This run uses the IHP SG13G2 PDK with a modified .lib file. The gates' delay, capacitance and power values were changed, so the results differ from those of the original IHP SG13G2. The other PDK files (.lef, .gds, wire RC) are unchanged.

[config.mk]
export PLATFORM = ihp-sg13g2
export DESIGN_NAME = peripheral_bus_arbiter_flat
export DESIGN_NICKNAME = d
export VERILOG_FILES = /design/src/rtl/peripheral_bus_arbiter_if.sv /design/src/rtl/peripheral_bus_arbiter.sv /design/src/flat_wrapper.sv
export SDC_FILE = /design/constraint.sdc
export NUM_CORES = 1
export LEC_CHECK = 0
export ABC_AREA = 1
export BUFFER_PORTS_ARGS = -buffer_cell sg13g2_buf_1
export CORE_MARGIN = 35
export CORE_UTILIZATION = 51
export DETAILED_ROUTE_END_ITERATION = 7
export LIB_FILES = /design/modified/sg13g2_stdcell_typ_1p20V_25C.lib
export PLACE_DENSITY_LB_ADDON = 0.25
export SLEW_MARGIN = 25
export SYNTH_ARGS = -nofsm -noshare
export SYNTH_HDL_FRONTEND = slang
export SYNTH_SLANG_ARGS = --single-unit
[constraint.sdc]
create_clock -name clk -period 1.7 [get_ports clk]
set_clock_uncertainty 0.2 [all_clocks]
set_input_delay 0.51 -clock clk [delete_from_list [all_inputs] [get_ports clk]]
set_output_delay 0.51 -clock clk [all_outputs]
set_load 0.01 [all_outputs]
[src/rtl/peripheral_bus_arbiter_if.sv]
// Bus bundle between the two masters, the arbiter and the shared
// 24-bit peripheral bus.
interface peripheral_bus_arbiter_if;
  logic        master0_we;
  logic        master0_oe;
  logic [23:0] master0_address;
  logic [3:0]  master0_byteSelect;
  logic [31:0] master0_dataWrite;
  logic [31:0] master0_dataRead;
  logic        master0_busy;

  logic        master1_we;
  logic        master1_oe;
  logic [23:0] master1_address;
  logic [3:0]  master1_byteSelect;
  logic [31:0] master1_dataWrite;
  logic [31:0] master1_dataRead;
  logic        master1_busy;

  logic        peripheralBus_we;
  logic        peripheralBus_oe;
  logic [23:0] peripheralBus_address;
  logic [3:0]  peripheralBus_byteSelect;
  logic [31:0] peripheralBus_dataWrite;
  logic        peripheralBus_busy;
  logic [31:0] peripheralBus_dataRead;
  logic        busTimeout;

  modport slave (
    input  master0_we, master0_oe, master0_address,
    input  master0_byteSelect, master0_dataWrite,
    output master0_dataRead, master0_busy,
    input  master1_we, master1_oe, master1_address,
    input  master1_byteSelect, master1_dataWrite,
    output master1_dataRead, master1_busy,
    output peripheralBus_we, peripheralBus_oe,
    output peripheralBus_address, peripheralBus_byteSelect,
    output peripheralBus_dataWrite,
    input  peripheralBus_busy, peripheralBus_dataRead,
    output busTimeout
  );

  modport master (
    output master0_we, master0_oe, master0_address,
    output master0_byteSelect, master0_dataWrite,
    input  master0_dataRead, master0_busy,
    output master1_we, master1_oe, master1_address,
    output master1_byteSelect, master1_dataWrite,
    input  master1_dataRead, master1_busy,
    input  peripheralBus_we, peripheralBus_oe,
    input  peripheralBus_address, peripheralBus_byteSelect,
    input  peripheralBus_dataWrite,
    output peripheralBus_busy, peripheralBus_dataRead,
    input  busTimeout
  );
endinterface

[src/rtl/peripheral_bus_arbiter.sv]
// Round-robin two-master arbiter for the peripheral bus.
// Optional stall watchdog: PERIPHERAL_BUS_ARBITER_TIMEOUT_EN.
module peripheral_bus_arbiter #(
  parameter int TIMEOUT_WIDTH = 8
) (
  input  logic clk,
  input  logic rst,
  peripheral_bus_arbiter_if.slave bus
);
  typedef enum logic {IDLE, GRANT} state_t;

  state_t      state, state_nx;
  logic        grant, last_grant;
  logic        req0, req1, winner;
  logic        done, tmo;
  logic        cmp0, cmp1;
  logic        pb_we, pb_oe;
  logic [23:0] pb_addr;
  logic [3:0]  pb_bs;
  logic [31:0] pb_wd;

  assign req0 = bus.master0_we | bus.master0_oe;
  assign req1 = bus.master1_we | bus.master1_oe;
  assign winner = (req0 & req1) ? ~last_grant : req1;

`ifdef PERIPHERAL_BUS_ARBITER_TIMEOUT_EN
  logic [TIMEOUT_WIDTH-1:0] wdog;

  always_ff @(posedge clk) begin
    if (rst || state == IDLE)
      wdog <= '0;
    else if (bus.peripheralBus_busy)
      wdog <= wdog + 1'b1;
  end

  assign tmo = (state == GRANT) & bus.peripheralBus_busy & (&wdog);
`else
  assign tmo = 1'b0;
`endif

  assign done = (state == GRANT) & (~bus.peripheralBus_busy | tmo);

  always_comb begin
    state_nx = state;
    unique case (state)
      IDLE:  if (req0 | req1) state_nx = GRANT;
      GRANT: if (done) state_nx = IDLE;
      default: state_nx = IDLE;
    endcase
  end

  always_ff @(posedge clk) begin
    if (rst) begin
      state      <= IDLE;
      grant      <= 1'b0;
      last_grant <= 1'b1;
      pb_we      <= 1'b0;
      pb_oe      <= 1'b0;
      pb_addr    <= '0;
      pb_bs      <= '0;
      pb_wd      <= '0;
    end else begin
      state <= state_nx;
      if (state == IDLE && (req0 | req1)) begin
        grant <= winner;
        if (winner) begin
          pb_we   <= bus.master1_we;
          pb_oe   <= bus.master1_oe & ~bus.master1_we;
          pb_addr <= bus.master1_address;
          pb_bs   <= bus.master1_byteSelect;
          pb_wd   <= bus.master1_dataWrite;
        end else begin
          pb_we   <= bus.master0_we;
          pb_oe   <= bus.master0_oe & ~bus.master0_we;
          pb_addr <= bus.master0_address;
          pb_bs   <= bus.master0_byteSelect;
          pb_wd   <= bus.master0_dataWrite;
        end
      end else if (done) begin
        last_grant <= grant;
        pb_we      <= 1'b0;
        pb_oe      <= 1'b0;
        pb_addr    <= '0;
        pb_bs      <= '0;
        pb_wd      <= '0;
      end
    end
  end

  // completion is masked while reset is asserted so busy follows req
  assign cmp0 = done & ~grant & ~rst;
  assign cmp1 = done & grant & ~rst;

  assign bus.master0_busy = req0 & ~cmp0;
  assign bus.master1_busy = req1 & ~cmp1;
  assign bus.master0_dataRead =
    (cmp0 & ~tmo) ? bus.peripheralBus_dataRead : '1;
  assign bus.master1_dataRead =
    (cmp1 & ~tmo) ? bus.peripheralBus_dataRead : '1;

  assign bus.peripheralBus_we         = pb_we;
  assign bus.peripheralBus_oe         = pb_oe;
  assign bus.peripheralBus_address    = pb_addr;
  assign bus.peripheralBus_byteSelect = pb_bs;
  assign bus.peripheralBus_dataWrite  = pb_wd;
  assign bus.busTimeout               = tmo & ~rst;
endmodule

[src/flat_wrapper.sv]
// flat-port wrapper written by rule: the top's interface ports become plain ports
module peripheral_bus_arbiter_flat 
#(
  parameter int TIMEOUT_WIDTH = 8
)
  (clk, rst, bus_master0_we, bus_master0_oe, bus_master0_address, bus_master0_byteSelect, bus_master0_dataWrite, bus_master0_dataRead, bus_master0_busy, bus_master1_we, bus_master1_oe, bus_master1_address, bus_master1_byteSelect, bus_master1_dataWrite, bus_master1_dataRead, bus_master1_busy, bus_peripheralBus_we, bus_peripheralBus_oe, bus_peripheralBus_address, bus_peripheralBus_byteSelect, bus_peripheralBus_dataWrite, bus_peripheralBus_busy, bus_peripheralBus_dataRead, bus_busTimeout);
  peripheral_bus_arbiter_if bus_i ();
  input  logic clk;
  input  logic rst;
  input wire logic [$bits(bus_i.master0_we)-1:0] bus_master0_we;
  input wire logic [$bits(bus_i.master0_oe)-1:0] bus_master0_oe;
  input wire logic [$bits(bus_i.master0_address)-1:0] bus_master0_address;
  input wire logic [$bits(bus_i.master0_byteSelect)-1:0] bus_master0_byteSelect;
  input wire logic [$bits(bus_i.master0_dataWrite)-1:0] bus_master0_dataWrite;
  output wire logic [$bits(bus_i.master0_dataRead)-1:0] bus_master0_dataRead;
  output wire logic [$bits(bus_i.master0_busy)-1:0] bus_master0_busy;
  input wire logic [$bits(bus_i.master1_we)-1:0] bus_master1_we;
  input wire logic [$bits(bus_i.master1_oe)-1:0] bus_master1_oe;
  input wire logic [$bits(bus_i.master1_address)-1:0] bus_master1_address;
  input wire logic [$bits(bus_i.master1_byteSelect)-1:0] bus_master1_byteSelect;
  input wire logic [$bits(bus_i.master1_dataWrite)-1:0] bus_master1_dataWrite;
  output wire logic [$bits(bus_i.master1_dataRead)-1:0] bus_master1_dataRead;
  output wire logic [$bits(bus_i.master1_busy)-1:0] bus_master1_busy;
  output wire logic [$bits(bus_i.peripheralBus_we)-1:0] bus_peripheralBus_we;
  output wire logic [$bits(bus_i.peripheralBus_oe)-1:0] bus_peripheralBus_oe;
  output wire logic [$bits(bus_i.peripheralBus_address)-1:0] bus_peripheralBus_address;
  output wire logic [$bits(bus_i.peripheralBus_byteSelect)-1:0] bus_peripheralBus_byteSelect;
  output wire logic [$bits(bus_i.peripheralBus_dataWrite)-1:0] bus_peripheralBus_dataWrite;
  input wire logic [$bits(bus_i.peripheralBus_busy)-1:0] bus_peripheralBus_busy;
  input wire logic [$bits(bus_i.peripheralBus_dataRead)-1:0] bus_peripheralBus_dataRead;
  output wire logic [$bits(bus_i.busTimeout)-1:0] bus_busTimeout;
  assign bus_i.master0_we = bus_master0_we;
  assign bus_i.master0_oe = bus_master0_oe;
  assign bus_i.master0_address = bus_master0_address;
  assign bus_i.master0_byteSelect = bus_master0_byteSelect;
  assign bus_i.master0_dataWrite = bus_master0_dataWrite;
  assign bus_master0_dataRead = bus_i.master0_dataRead;
  assign bus_master0_busy = bus_i.master0_busy;
  assign bus_i.master1_we = bus_master1_we;
  assign bus_i.master1_oe = bus_master1_oe;
  assign bus_i.master1_address = bus_master1_address;
  assign bus_i.master1_byteSelect = bus_master1_byteSelect;
  assign bus_i.master1_dataWrite = bus_master1_dataWrite;
  assign bus_master1_dataRead = bus_i.master1_dataRead;
  assign bus_master1_busy = bus_i.master1_busy;
  assign bus_peripheralBus_we = bus_i.peripheralBus_we;
  assign bus_peripheralBus_oe = bus_i.peripheralBus_oe;
  assign bus_peripheralBus_address = bus_i.peripheralBus_address;
  assign bus_peripheralBus_byteSelect = bus_i.peripheralBus_byteSelect;
  assign bus_peripheralBus_dataWrite = bus_i.peripheralBus_dataWrite;
  assign bus_i.peripheralBus_busy = bus_peripheralBus_busy;
  assign bus_i.peripheralBus_dataRead = bus_peripheralBus_dataRead;
  assign bus_busTimeout = bus_i.busTimeout;
  peripheral_bus_arbiter #(.TIMEOUT_WIDTH(TIMEOUT_WIDTH)) u_core (.clk(clk), .rst(rst), .bus(bus_i));
endmodule
[ihp-sg13g2_excerpts/config.mk]
# From ihp-sg13g2/config.mk (excerpt)
# A value set with ?= is a default, which the design's own settings replace.
export DONT_USE_CELLS += \
sg13g2_lgcp_1 \
sg13g2_sighold \
sg13g2_slgcp_1 \
sg13g2_dfrbp_2
export MIN_ROUTING_LAYER    ?= Metal2
export MAX_ROUTING_LAYER    ?= Metal5
[ihp-sg13g2_excerpts/tech.lef]
# From ihp-sg13g2/lef/sg13g2_tech.lef (excerpt)
LAYER Metal1
  TYPE ROUTING ;
  DIRECTION HORIZONTAL ;
  PITCH 0.42 ;
  WIDTH 0.16 ;
END Metal1
LAYER Metal2
  TYPE ROUTING ;
  DIRECTION VERTICAL ;
  PITCH 0.48 ;
  WIDTH 0.20 ;
END Metal2
LAYER Metal3
  TYPE ROUTING ;
  DIRECTION HORIZONTAL ;
  PITCH 0.42 ;
  WIDTH 0.20 ;
END Metal3
LAYER Metal4
  TYPE ROUTING ;
  DIRECTION VERTICAL ;
  PITCH 0.48 ;
  WIDTH 0.20 ;
END Metal4
LAYER Metal5
  TYPE ROUTING ;
  DIRECTION HORIZONTAL ;
  PITCH 0.42 ;
  WIDTH 0.20 ;
END Metal5
# From ihp-sg13g2/lef/sg13g2_stdcell.lef (excerpt)
SITE CoreSite
  CLASS CORE ;
  SIZE 0.48 BY 3.78 ;
END CoreSite
[ihp-sg13g2_excerpts/setRC.tcl]
# From ihp-sg13g2/setRC.tcl (excerpt)
# kohm/um and pF/um, for estimates until the routed wires are extracted.
set_layer_rc -layer Metal2 -resistance 2.53519E-03 -capacitance 1.69121E-04
set_layer_rc -layer Metal3 -resistance 1.54329E-03 -capacitance 1.82832E-04
set_layer_rc -layer Metal4 -resistance 6.31424E-04 -capacitance 1.66454E-04
set_layer_rc -layer Metal5 -resistance 6.84051E-04 -capacitance 8.57431E-05
set_wire_rc -signal -resistance 2.07259E-03 -capacitance 1.73072E-04
set_wire_rc -clock -resistance 2.48603E-03 -capacitance 1.44812E-04
[ihp-sg13g2_excerpts/modified/cells.lib]
/* modified .lib (not the original values) */
/* Excerpt of the modified library that the flow read. It holds, for a selection of cell families,
   the type with the most instances after synthesis (run 1). It also covers part of the worst setup
   path after synthesis (run 1). Some of that path's arcs have their delay table, with only the
   index points near the path's slews and loads. The other tables are samples, cut to their first
   index points. Everything else is left out. */
/* /design/modified/sg13g2_stdcell_typ_1p20V_25C.lib (modified) */
library (sg13g2_stdcell_typ_1p20V_25C) {
  delay_model : table_lookup;
  capacitive_load_unit (1,pf);
  leakage_power_unit : "1pW";
  time_unit : "1ns";
  voltage_unit : "1V";
  nom_voltage : 1.2;
  power_lut_template (POWER_7x7ds1) {
    variable_1 : input_transition_time;
    variable_2 : total_output_net_capacitance;
  }
  lu_table_template (TIMING_DELAY_7x7ds1) {
    variable_1 : input_net_transition;
    variable_2 : total_output_net_capacitance;
  }
  power_lut_template (passive_POWER_7x1ds1) {
    variable_1 : input_transition_time;
  }
  cell (sg13g2_a21oi_2) {
    area : 14.5152;
    cell_leakage_power : 242.683;
    pin (Y) {
      direction : "output";
      function : "!((A1*A2)+B1)";
      timing () {
        related_pin : "A1";
        timing_sense : negative_unate;
        timing_type : combinational;
        cell_rise (TIMING_DELAY_7x7ds1) {
          index_1 ("0.0186, 0.0966");
          index_2 ("0.001, 0.0468, 0.078");
          values ( \
            "0.0384203, 0.160668, 0.242102", \
            "0.0605681, 0.189804, 0.271652" \
          );
        }
      }
    }
    pin (A1) {
      direction : "input";
      capacitance : 0.00505734;
    }
    pin (A2) {
      direction : "input";
      capacitance : 0.00528984;
    }
    pin (B1) {
      direction : "input";
      capacitance : 0.0049069;
    }
  }
  cell (sg13g2_buf_2) {
    area : 9.072;
    pin (X) {
      direction : "output";
      function : "A";
      timing () {
        related_pin : "A";
        timing_sense : positive_unate;
        timing_type : combinational;
        cell_rise (TIMING_DELAY_7x7ds1) {
          index_1 ("0.0186, 0.0966, 0.174");
          index_2 ("0.001, 0.0468");
          values ( \
            "0.0728888, 0.164063", \
            "0.121561, 0.21414", \
            "0.153053, 0.247558" \
          );
        }
      }
    }
    pin (A) {
      direction : "input";
      capacitance : 0.00193825;
    }
  }
  cell (sg13g2_buf_8) {
    area : 23.5872;
    cell_leakage_power : 983.62;
    pin (X) {
      direction : "output";
      function : "A";
      timing () {
        related_pin : "A";
        timing_sense : positive_unate;
        timing_type : combinational;
        cell_rise (TIMING_DELAY_7x7ds1) {
          index_1 ("0.0186, 0.0966");
          index_2 ("0.001, 0.1872");
          values ( \
            "0.0726315, 0.167324", \
            "0.121782, 0.218004" \
          );
        }
      }
    }
    pin (A) {
      direction : "input";
      capacitance : 0.00633868;
    }
  }
  cell (sg13g2_dfrbpq_1) {
    area : 48.9888;
    cell_leakage_power : 653.46;
    pin (Q) {
      direction : "output";
      function : "IQ";
      timing () {
        related_pin : "CLK";
        timing_sense : non_unate;
        timing_type : rising_edge;
        cell_rise (TIMING_DELAY_7x7ds1) {
          index_1 ("0.0186, 0.0966, 0.174");
          index_2 ("0.001, 0.0234, 0.039");
          values ( \
            "0.164128, 0.232634, 0.278116", \
            "0.203577, 0.272687, 0.318291", \
            "0.23053, 0.299513, 0.345105" \
          );
        }
      }
    }
    pin (CLK) {
      direction : "input";
      capacitance : 0.00229883;
      internal_power () {
        rise_power (passive_POWER_7x1ds1) {
          index_1 ("0.0186, 0.0966");
          values ( \
            "0.00894791, 0.00863501" \
          );
        }
      }
    }
    pin (D) {
      direction : "input";
      capacitance : 0.00117828;
    }
    pin (RESET_B) {
      direction : "input";
      capacitance : 0.00422193;
    }
    ff (IQ,IQN) {
      clear : "RESET_B'";
      clocked_on : "CLK";
      next_state : "D";
    }
  }
  cell (sg13g2_inv_1) {
    area : 5.4432;
    cell_leakage_power : 45.9923;
    pin (Y) {
      direction : "output";
      function : "!(A)";
      timing () {
        related_pin : "A";
        timing_sense : negative_unate;
        timing_type : combinational;
        cell_fall (TIMING_DELAY_7x7ds1) {
          index_1 ("0.0186, 0.0966");
          index_2 ("0.001, 0.0234, 0.039");
          values ( \
            "0.0192873, 0.0699838, 0.10341", \
            "0.0384937, 0.114314, 0.150818" \
          );
        }
      }
      internal_power () {
        related_pin : "A";
        rise_power (POWER_7x7ds1) {
          index_1 ("0.0186, 0.0966");
          index_2 ("0.001, 0.0234, 0.039");
          values ( \
            "0.00110841, 0.00142535, 0.00142099", \
            "0.00110808, 0.00124892, 0.00130488" \
          );
        }
      }
    }
    pin (A) {
      direction : "input";
      capacitance : 0.00260938;
    }
  }
  cell (sg13g2_nand2_1) {
    area : 7.2576;
    cell_leakage_power : 78.8082;
    pin (Y) {
      direction : "output";
      function : "!(A*B)";
      timing () {
        related_pin : "A";
        timing_sense : negative_unate;
        timing_type : combinational;
        cell_fall (TIMING_DELAY_7x7ds1) {
          index_1 ("0.0186, 0.0966");
          index_2 ("0.001, 0.0234");
          values ( \
            "0.0316568, 0.130349", \
            "0.0555778, 0.173879" \
          );
        }
      }
    }
    pin (A) {
      direction : "input";
      capacitance : 0.00242418;
    }
    pin (B) {
      direction : "input";
      capacitance : 0.00250162;
    }
  }
  cell (sg13g2_nor2_2) {
    area : 10.8864;
    cell_leakage_power : 155.909;
    pin (Y) {
      direction : "output";
      function : "!(A+B)";
      internal_power () {
        related_pin : "B";
        rise_power (POWER_7x7ds1) {
          index_1 ("0.0186, 0.0966");
          index_2 ("0.001, 0.0234, 0.039");
          values ( \
            "0.00349027, 0.00415413, 0.00423555", \
            "0.00345062, 0.00368701, 0.00377957" \
          );
        }
      }
    }
    pin (A) {
      direction : "input";
      capacitance : 0.00429446;
    }
    pin (B) {
      direction : "input";
      capacitance : 0.0041472;
    }
  }
  cell (sg13g2_nor3_1) {
    area : 9.072;
    pin (Y) {
      direction : "output";
      function : "!(A+B+C)";
      timing () {
        related_pin : "A";
        timing_sense : negative_unate;
        timing_type : combinational;
        cell_rise (TIMING_DELAY_7x7ds1) {
          index_1 ("0.0186, 0.0966, 0.174");
          index_2 ("0.001, 0.0234, 0.039");
          values ( \
            "0.0575749, 0.206702, 0.309107", \
            "0.076755, 0.227238, 0.329964", \
            "0.0884033, 0.243512, 0.346399" \
          );
        }
      }
    }
    pin (A) {
      direction : "input";
      capacitance : 0.00222813;
    }
    pin (B) {
      direction : "input";
      capacitance : 0.00223647;
    }
    pin (C) {
      direction : "input";
      capacitance : 0.00214508;
    }
  }
  cell (sg13g2_tiehi) {
    area : 7.2576;
    cell_leakage_power : 78.3892;
    pin (L_HI) {
      direction : "output";
      function : "1";
    }
  }
}
Results with the modified .lib:
# Use of the excerpt's cells after synthesis (run 1)
# synth_cells_by_type
cell_type	count	total_area_um2
nor2_2	214	2329.7
inv_1	158	860.0
nor3_1	106	961.6
dfrbpq_1	65	3184.3
nand2_1	65	471.7
buf_8	20	471.7
buf_2	9	81.6
a21oi_2	1	14.5
tiehi	1	7.3
other types (11)	163	2001.3
total	802	10383.8

# Slew, load and delay along the worst setup path after synthesis (run 1)
# OpenSTA, ideal clock, no wires.
# synth_path_start
path_type	input to output
port_arrival_ns	0.5100
# synth_path_arcs
cell_type	arc	edges	input_slew_ns	fanout	output_load_pF	arc_delay_ns
nor3_1	A -> Y	fall -> rise	0.0000	1	0.0027	0.0640
inv_1	A -> Y	rise -> fall	0.0558	2	0.0042	0.0374
nor2b_1	A -> Y	fall -> rise	0.0258	1	0.0020	0.0324
buf_2	A -> X	rise -> rise	0.0277	6	0.0267	0.1298
buf_8	A -> X	rise -> rise	0.0848	10	0.0246	0.1265
nand2_1	A -> Y	rise -> fall	0.0373	1	0.0100	0.0790
# synth_path_end
t_arrival_ns	0.9791
required_time_ns	0.9900
path_slack_ns	0.0109

Results with the modified .lib:
==> impl_metrics.toml, run 1 <==
[outcome]
status = "complete, but fails checks"
violations = "max-fanout violations, negative setup slack"

[floorplanning]
ioPinCount = 288
well_tap_count = 0
die_w_um = 213
die-area_um2 = 45200
start_util_pct = 52.1
std_cell_rows = 37
core_um2 = 19900
die_h_um = 213

[detailed_routing]
viasPerCell = 4.82
first_pass_iters = 4
ant_nets = 0
drt-total-wl_mm = 32.9
dr_total_vias = 5952
wire_per_inst_um = 26.6
drtIter0Drc = 419
drc = 0

[yosys]
synth-simple-area-share_pct = 50.3
netlist_top_cells_area = "dfrbpq_1, nor2_2, nor3_1, inv_1, nor2b_2"
synth-compound-area-share_pct = 0.227
synth_top_area_share_pct = 30.7
muxShareOfSynthArea_pct = 0
synth_comb_area_leader = "simple AND/OR/NAND/NOR gates"
yosysWarnings = 1
synth_area_leader_cell = "dfrbpq_1"
ys.flop_type = "dfrbpq_1"
synth-xor-area-share_pct = 0
yosysSeqAreaShare_pct = 30.7
synth_area_per_cell_um2 = 12.9
syn_area_um2 = 10400
synth_commonest_cells = "nor2_2, inv_1, nor3_1, dfrbpq_1, nand2_1"
syn_inst = 802
ys_types = 20
yosysMostFrequentCell = "nor2_2"
ys_ff_latch = 65

[power]
p_leak_uw = 0.560
power_density_nw_per_um2 = 287
ir_drop_mv = 17.8

[timing]
final_hold_viol_count = 0
worstMarginPinSlew_ns = 0.275
setup_viol = 66
relSlewSlack_pct = 89.0
setup_ws_ns = -0.247
grt_setup_unrepaired = "yes"
max_freq_mhz = 514
layout_min_cycle_time_ns = 1.95
slew_viol_final = 0
finalCritPeriodShare_pct = 115
fanout_violations = 1

[worst_setup_path]
endpoint_kind = "output port"
start_kind = "primary input"
crit_type = "in2out"
cp_max_fo = 8
critPathRequiredTime_ns = 0.99
arrival_ns = 1.24
reg2reg_from = "u_core.last_grant"
worstSetupStartpoint = "rst"

[cells_and_area]
fin_util_pct = 74.2
syn_to_final_growth_pct = 42.4
final_nets = 1382
n_antenna_cell = 0
drive_gt1_share_pct = 39.6

[global_routing]
grt_pass1_wl_mm = 44.5
antenna_found_initial = 0
globalRouteOverflowTotal = 0
grt_pass1_vias = 5922
grt.total_usage_pct = 9.00
grt_max_degree = 17

[cts]
cts.htree.levels = 4
cts.sinks = 65
root_buffer = "buf_8"
cts_tree = "done"
cts_buffer_depth = 2
path_clk_slew_ns = 0.03
numCtsBuffers = 17
clock_latency_ns = 0.34

[place]
dpl.hpwl_mm = 26.4
place_ws_ns = -0.347
io_buffers = 286
routabilityCongestion = 0.570

[hold_path]
hp-start = "u_core.last_grant"
hp-class = "reg2reg"

[flow_run]
max_cap_violations = 0
## cell type report
cell class	instances	area [um2]
multi-input combinational	518	5490
fill	956	5150
timing repair buffer	396	3930
sequential	65	3190
inverter	159	873
clock buffer	17	749
tie	66	479
clock inverter	15	81.6
## critical path: stages
cell     delay (ns)
buf_1          0.08
nor3_2         0.07
inv_2          0.04
nor2_2         0.16
buf_8          0.19
nand2_2        0.06
buf_2          0.13
## cells by family after synthesis
| group | after synthesis |
|---|---|
| buf+inv | 217 |
| other cells | 2 |
| flops | 65 |
| simple gates | 516 |
| compound gates | 2 |
## timing repair
| action | in CTS | in global routing |
|---|---|---|
| endpoints found under the hold margin | 0 | 0 |
| hold buffers | 0 | 0 |
| setup endpoints to repair | 66 | 73 |
| pin swaps | 2 | 2 |
| setup buffers | 3 | 2 |
| resized for setup | 163 | 38 |
## cells in the final DEF (no fill, tap or decap), types with 4 or more instances in the layout
cell type	n
nor3_1	105
nor2_2	216
nor3_2	20
buf_1	287
nor2_1	42
buf_2	50
nand2_1	4
nand2_2	63
inv_1	172
nor2b_1	6
buf_16	16
dfrbpq_1	64
nor2b_2	60
tiehi	65
buf_8	60
## state kept, by name, summed over array words and instances, names as in the netlist
register	flops
u_core.bus.peripheralBus_dataWrite	32
u_core.bus.peripheralBus_address	24
u_core.bus.peripheralBus_byteSelect	4
u_core.bus.peripheralBus_oe	1
u_core.bus.peripheralBus_we	1
u_core.grant	1
u_core.last_grant	1
u_core.state	1
## path summary, 6_finish.rpt
path / slack (ns) / end / cells after the start
worst max register to register: 0.45 / u_core.bus.peripheralBus_dataWrite[29] / 9
worst min-delay path: 0.12 / u_core.last_grant / 2
worst max-delay path: -0.25 / bus_master0_dataRead[3] / 7
worst min register to register: 0.12 / u_core.last_grant / 2
## stage by stage
step	cell area, um2	total power (uW)	TNS (ns)	hold slack, ns	cells
5_1_grt	14800	4460	-17.80	0.144	1236
2_1_floorplan	10800	2420	0	0.0670	866
3_3_place_gp	12700	2620	-21.38	0.0982	1199
3_5_place_dp	12700	2640	-22.92	0.101	1199
4_1_cts	14400	4260	-11.54	0.111	1234
6_report	14800	4250	-13.94	0.121	1236
## where the power goes
group / total (uW) / switching, uW / internal, uW
clock: 1560 / 487 / 1070
combinational: 863 / 521 / 342
sequential: 1830 / 32.9 / 1790
## per-layer routing
metal	GRT usage [%]	wire (um)
Metal4	0.0863	1540
Metal5	0	7
Metal3	12.9	12500
Metal2	24.2	18800
Power figures use the tool's default switching activity.
==> run 2: changes to the inputs <==
--- a/config.mk
+++ b/config.mk
@@ -12,6 +12,7 @@
 export DETAILED_ROUTE_END_ITERATION = 7
 export LIB_FILES = /design/modified/sg13g2_stdcell_typ_1p20V_25C.lib
 export PLACE_DENSITY_LB_ADDON = 0.25
+export SETUP_SLACK_MARGIN = 0.02
 export SLEW_MARGIN = 25
 export SYNTH_ARGS = -nofsm -noshare
 export SYNTH_HDL_FRONTEND = slang
Results with the modified .lib:
==> run 2 against run 1 <==
- the run still ends with max-fanout violations, negative setup slack unresolved
- clock power about the same
- critical endpoint is now bus_master0_dataRead[6]
- critical path type unchanged
- clock-buffer cell count unchanged
- sequential power about the same
- utilization up 0.30 points
- largest power group unchanged
- global-route usage up 0.54 points
- combinational power up 0.9%
- total power up 0.55%
- routed wire length up 4.5%
==> impl_metrics.toml, run 2 (same netlist as run 1, synthesis figures left out) <==
[worst_setup_path]
reg2reg_from = "u_core.last_grant"
worstSetupPathDepth = 7
cp_max_fo = 8
crit_type = "in2out"
arrival_ns = 1.27
crit_slowest_cell = "buf_8"
critPathRequiredTime_ns = 0.99
start_kind = "primary input"
endpoint_kind = "output port"
crit_buf_inv = 4
cp_cell_sequence = "buf_2, nor3_2, inv_2, nor2_2, buf_8, nand2_2, buf_8"
worst_r2r_path_depth = 9
cp_top_family = "buffers and inverters"
worstSetupStartpoint = "bus_peripheralBus_busy"
r2r_setup_slack_ns = 0.38
cp_common_cell = "buf_8"
critical-path-max-stage-delay_ns = 0.18

[floorplanning]
ioPinCount = 288
std_cell_rows = 37
die-area_um2 = 45200
die_w_um = 213
well_tap_count = 0
core_um2 = 19900
die_h_um = 213
start_util_pct = 52.1

[place]
place_ws_ns = -0.306
dpl.hpwl_mm = 26.1
routabilityCongestion = 0.564
io_buffers = 286
place_area_um2 = 12700

[cells_and_area]
layout_commonest_cell = "buf_1"
n_antenna_cell = 0
final_cell_mix = "buf_1, nor2_2, inv_1, nor3_1, tiehi"
regArea_um2 = 3190
largest_reg_flops = 32
drive_gt1_share_pct = 39.5
syn_to_final_growth_pct = 43.0
fin_util_pct = 74.5
final_nets = 1383
stdcell_area_um2 = 14800
multiInputGateArea_um2 = 5480
nFillCells = 902

[hold_path]
hp-class = "reg2reg"
hp-start = "u_core.last_grant"
min_path_cells = 2

[power]
p_leak_uw = 0.565
ir_drop_mv = 8.25
power_density_nw_per_um2 = 288

[global_routing]
grt_pass1_vias = 6140
grt_pass1_wl_mm = 47.6
globalRouteOverflowTotal = 0
antenna_found_initial = 0
grt.total_usage_pct = 9.54
grt_max_degree = 17

[timing]
finalCritPeriodShare_pct = 116
worstMarginPinSlew_ns = 0.241
setup_ws_ns = -0.279
setup_viol = 66
slew_viol_final = 0
relSlewSlack_pct = 90.4
fanout_violations = 1
max_freq_mhz = 505
layout_min_cycle_time_ns = 1.98
grt_setup_unrepaired = "yes"
setup_tns_ns = -15.20
final_hold_viol_count = 0

[cts]
path_clk_slew_ns = 0.03
cts.sinks = 65
cts.htree.levels = 4
root_buffer = "buf_8"
cts_tree = "done"
cts_buffer_depth = 2
clock_latency_ns = 0.34
numCtsBuffers = 17

[outcome]
violations = "max-fanout violations, negative setup slack"
status = "complete, but fails checks"

[detailed_routing]
ant_nets = 0
dr_total_vias = 6226
drc = 0
wire_per_inst_um = 27.8
drt-total-wl_mm = 34.3
viasPerCell = 5.03
first_pass_iters = 5
drtIter0Drc = 476

[flow_run]
max_cap_violations = 0
## run 2: final timing paths
kind / endpoint
worst max-delay path: bus_master0_dataRead[6]
worst min-delay path: u_core.last_grant
worst min register to register: u_core.last_grant
worst max register to register: u_core.bus.peripheralBus_dataWrite[26]
## run 2: worst min-delay path, cell delays in order, from the launching register on
cell and delay (ns):
dfrbpq_1 0.17, inv_1 0.05, a21oi_1 0.05
## run 2: cell type report
type                    instances  area share, %
clock buffers                  17           5.05
clock inverters                15          0.550
inverters                     159           5.88
multi-input cells             518           36.9
flip-flops and latches         65           21.5
tie cells                      66           3.23
repair buffers                397           26.9
## run 2: layer usage
metal	wire length (um)	global-route usage (%)	up-vias
Metal5	0	0	-
Metal4	2010	0.556	2
Metal1	-	-	3194
Metal2	19400	26.0	2773
Metal3	13000	13.1	257
## run 2: power breakdown
part	total [uW]	internal, uW	switching [uW]
registers	1830	1790	34.0
logic	871	343	528
clock network	1580	1070	502
total	4270	3210	1060
## run 2: metrics by stage
| step | hold slack [ns] | cells | total power (uW) |
|---|---|---|---|
| floorplan | 0.0670 | 866 | 2420 |
| global placement | 0.0858 | 1202 | 2620 |
| detailed placement | 0.0966 | 1202 | 2640 |
| CTS | 0.105 | 1236 | 4270 |
| global route | 0.133 | 1237 | 4490 |
| finish | 0.103 | 1237 | 4270 |
## run 2: what timing repair did
item,4_1_cts,5_1_grt
gates resized for setup,187,20
setup buffers,2,1
gates cloned,0,0
setup endpoints to repair,66,74
hold buffers,0,0
pin swaps,2,2
==> run 3: changes to the inputs <==
--- a/config.mk
+++ b/config.mk
@@ -7,11 +7,13 @@
 export LEC_CHECK = 0
 export ABC_AREA = 1
 export BUFFER_PORTS_ARGS = -buffer_cell sg13g2_buf_1
+export CORE_ASPECT_RATIO = 1.2
 export CORE_MARGIN = 35
 export CORE_UTILIZATION = 51
 export DETAILED_ROUTE_END_ITERATION = 7
 export LIB_FILES = /design/modified/sg13g2_stdcell_typ_1p20V_25C.lib
 export PLACE_DENSITY_LB_ADDON = 0.25
+export RECOVER_POWER = 50
 export SETUP_SLACK_MARGIN = 0.02
 export SLEW_MARGIN = 25
 export SYNTH_ARGS = -nofsm -noshare
Results with the modified .lib:
==> run 3 against run 2 <==
- the flow still finishes with violations (max-fanout violations, negative setup slack)
- sequential share of layout area is 0.36 points lower
- combinational power is 5.6% higher
- sequential cell count stayed put
- first-iteration DRC count is 34% higher
- global-route usage is 1.5 points higher
- routed wire length is 20% higher
- final cell count is 0.65% higher
- clock-buffer cell count stayed put
- register-to-register slack worse by 0.14 ns
- critical path depth stayed put
- hold slack better by 0.018 ns
==> impl_metrics.toml, run 3 (same netlist as run 1, synthesis figures left out) <==
[flow_run]
max_cap_violations = 0

[worst_setup_path]
cp_cell_sequence = "buf_16, nor3_2, inv_2, nor2_2, buf_8, nand2_2, buf_8"
worst_r2r_path_depth = 8
critPathCapture = "bus_master0_dataRead[29]"
crit_type = "in2out"
arrival_ns = 1.32
cp_max_fo = 7
crit_slowest_cell = "buf_8"
reg2reg_from = "u_core.state"
critPathRequiredTime_ns = 0.99
worstSetupStartpoint = "bus_peripheralBus_busy"
regToRegEndpoint = "u_core.bus.peripheralBus_dataWrite[22]"
endpoint_kind = "output port"
start_kind = "primary input"
r2r_setup_slack_ns = 0.24
cp_common_cell = "buf_8"
critical-path-max-stage-delay_ns = 0.19

[power]
power_density_nw_per_um2 = 286
p_seq_share_pct = 42.4
power_frac_comb_pct = 21.3
swShare_pct = 25.4
p_clk_share_pct = 36.3
power.switching_uw = 1100
p_int_uw = 3220
ir_drop_mv = 4.38
p_leak_uw = 0.536

[timing]
finalCritPeriodShare_pct = 119
setup_ws_ns = -0.329
fanout_violations = 1
slew_viol_final = 0
setup_viol = 66
layout_min_cycle_time_ns = 2.03
worstMarginPinSlew_ns = 0.287
grt_setup_unrepaired = "yes"
final_hold_viol_count = 0
max_freq_mhz = 493
relSlewSlack_pct = 88.5
hold_ws_ns = 0.121

[global_routing]
grt_pass1_vias = 6167
grt.total_usage_pct = 11.1
grt_pass1_wl_mm = 52.7
antenna_found_initial = 0
globalRouteOverflowTotal = 0
grt_max_degree = 17

[floorplanning]
die-area_um2 = 45300
ioPinCount = 288
well_tap_count = 0
die_w_um = 200
die_h_um = 226
start_util_pct = 52.8
core_um2 = 19700
std_cell_rows = 40

[cts]
cts.sinks = 65
path_clk_slew_ns = 0.03
hold_buffers = 0
cts_buffer_depth = 2
cts.htree.levels = 4
root_buffer = "buf_8"
numCtsBuffers = 17
cts_tree = "done"
clock_latency_ns = 0.35

[detailed_routing]
dr_wl_metal4_mm = 5.40
dr_total_vias = 6537
top_layer = "Metal4"
wire_per_inst_um = 33.1
ant_nets = 0
drt-total-wl_mm = 41.3
first_pass_iters = 4
wl_metal2_mm = 20.4
drtIter0Drc = 639
drc = 0
viasPerCell = 5.25
wl_metal3_mm = 15.5

[cells_and_area]
multiInputGateArea_um2 = 5500
drive_gt1_share_pct = 39.3
largest_reg_flops = 32
final_nets = 1391
regArea_um2 = 3190
fin_cells = 1245
n_antenna_cell = 0
layout_commonest_cell = "buf_1"
syn_to_final_growth_pct = 45.4
nFillCells = 842
final_cell_mix = "buf_1, nor2_2, inv_1, nor3_1, buf_8"

[outcome]
violations = "max-fanout violations, negative setup slack"
status = "complete, but fails checks"

[hold_path]
hp-class = "reg2reg"

[place]
place.detailed.instances = 1208
io_buffers = 286
dpl.hpwl_mm = 28.6
routabilityCongestion = 0.720
==> run 3: cell types whose count changed in the layout (fill, tap and decap cells not counted) <==
cell / previous run / this run
buf_16: 16 / 17
nand2_2: 61 / 65
nor2_1: 42 / 41
nand2_1: 6 / 2
buf_2: 47 / 32
buf_8: 64 / 74
buf_1: 287 / 299
nor2_2: 216 / 217
==> run 3: per-stage QoR <==
stage | area (um2) | worst slack [ns] | utilization (%) | setup TNS, ns | power (uW)
floorplan | 10900 | 0.0208 | - | 0 | 2420
global placement | 12700 | -0.273 | 64.8 | -19.86 | 2630
detailed placement | 12700 | -0.313 | 64.8 | -21.41 | 2640
CTS | 14800 | -0.174 | 75.1 | -9.52 | 4270
global route | 15100 | -0.392 | 76.8 | -19.97 | 4520
finish | 15100 | -0.329 | 76.8 | -16.47 | 4320
==> run 3: metal layers <==
metal,vias up,global-route usage (%)
Metal1,3213,-
Metal2,2935,28.5
Metal3,389,14.9
Metal4,0,2.57
Metal5,-,0
==> run 3: layout make-up <==
| class | instances | area share (%) |
|---|---|---|
| Clock buffer | 17 | 4.96 |
| Clock inverter | 15 | 0.541 |
| Inverter | 159 | 5.78 |
| Multi-Input combinational cell | 518 | 36.4 |
| Sequential cell | 65 | 21.1 |
| Tie cell | 66 | 3.17 |
| Timing Repair Buffer | 405 | 28.0 |
==> run 3: repair_timing <==
item / in CTS / in global routing
gates resized for setup: 181 / 39
endpoints found under the setup margin: 66 / 66
pin swaps: 1 / 1
gates cloned: 0 / 0
setup buffers: 4 / 1
==> run 3: critical path, delay by kind of cell <==
family,cells,cell delay (ns)
buffers and inverters,4,0.45
AND/OR/NAND/NOR,3,0.35
==> run 3: worst min path at each step <==
stage / to / slack (ns) / startpoint / cells past startpoint
2_1_floorplan: u_core.grant / 0.07 / u_core.grant / 2
3_3_place_gp: u_core.grant / 0.09 / u_core.grant / 2
3_5_place_dp: u_core.grant / 0.1 / u_core.grant / 2
4_1_cts: u_core.grant / 0.11 / u_core.grant / 2
5_1_grt: u_core.bus.peripheralBus_byteSelect[3] / 0.14 / u_core.bus.peripheralBus_byteSelect[3] / 4
6_report: u_core.bus.peripheralBus_address[20] / 0.12 / u_core.bus.peripheralBus_address[20] / 4
==> run 3: power groups by stage <==
stage                     registers (uW)  logic [uW]  clock network, uW
after floorplan                     1860         558                  0
after global placement              1840         789                  0
after detailed placement            1840         802                  0
after CTS                           1830         857               1590
after global routing                1840        1020               1670
final                               1830         920               1570
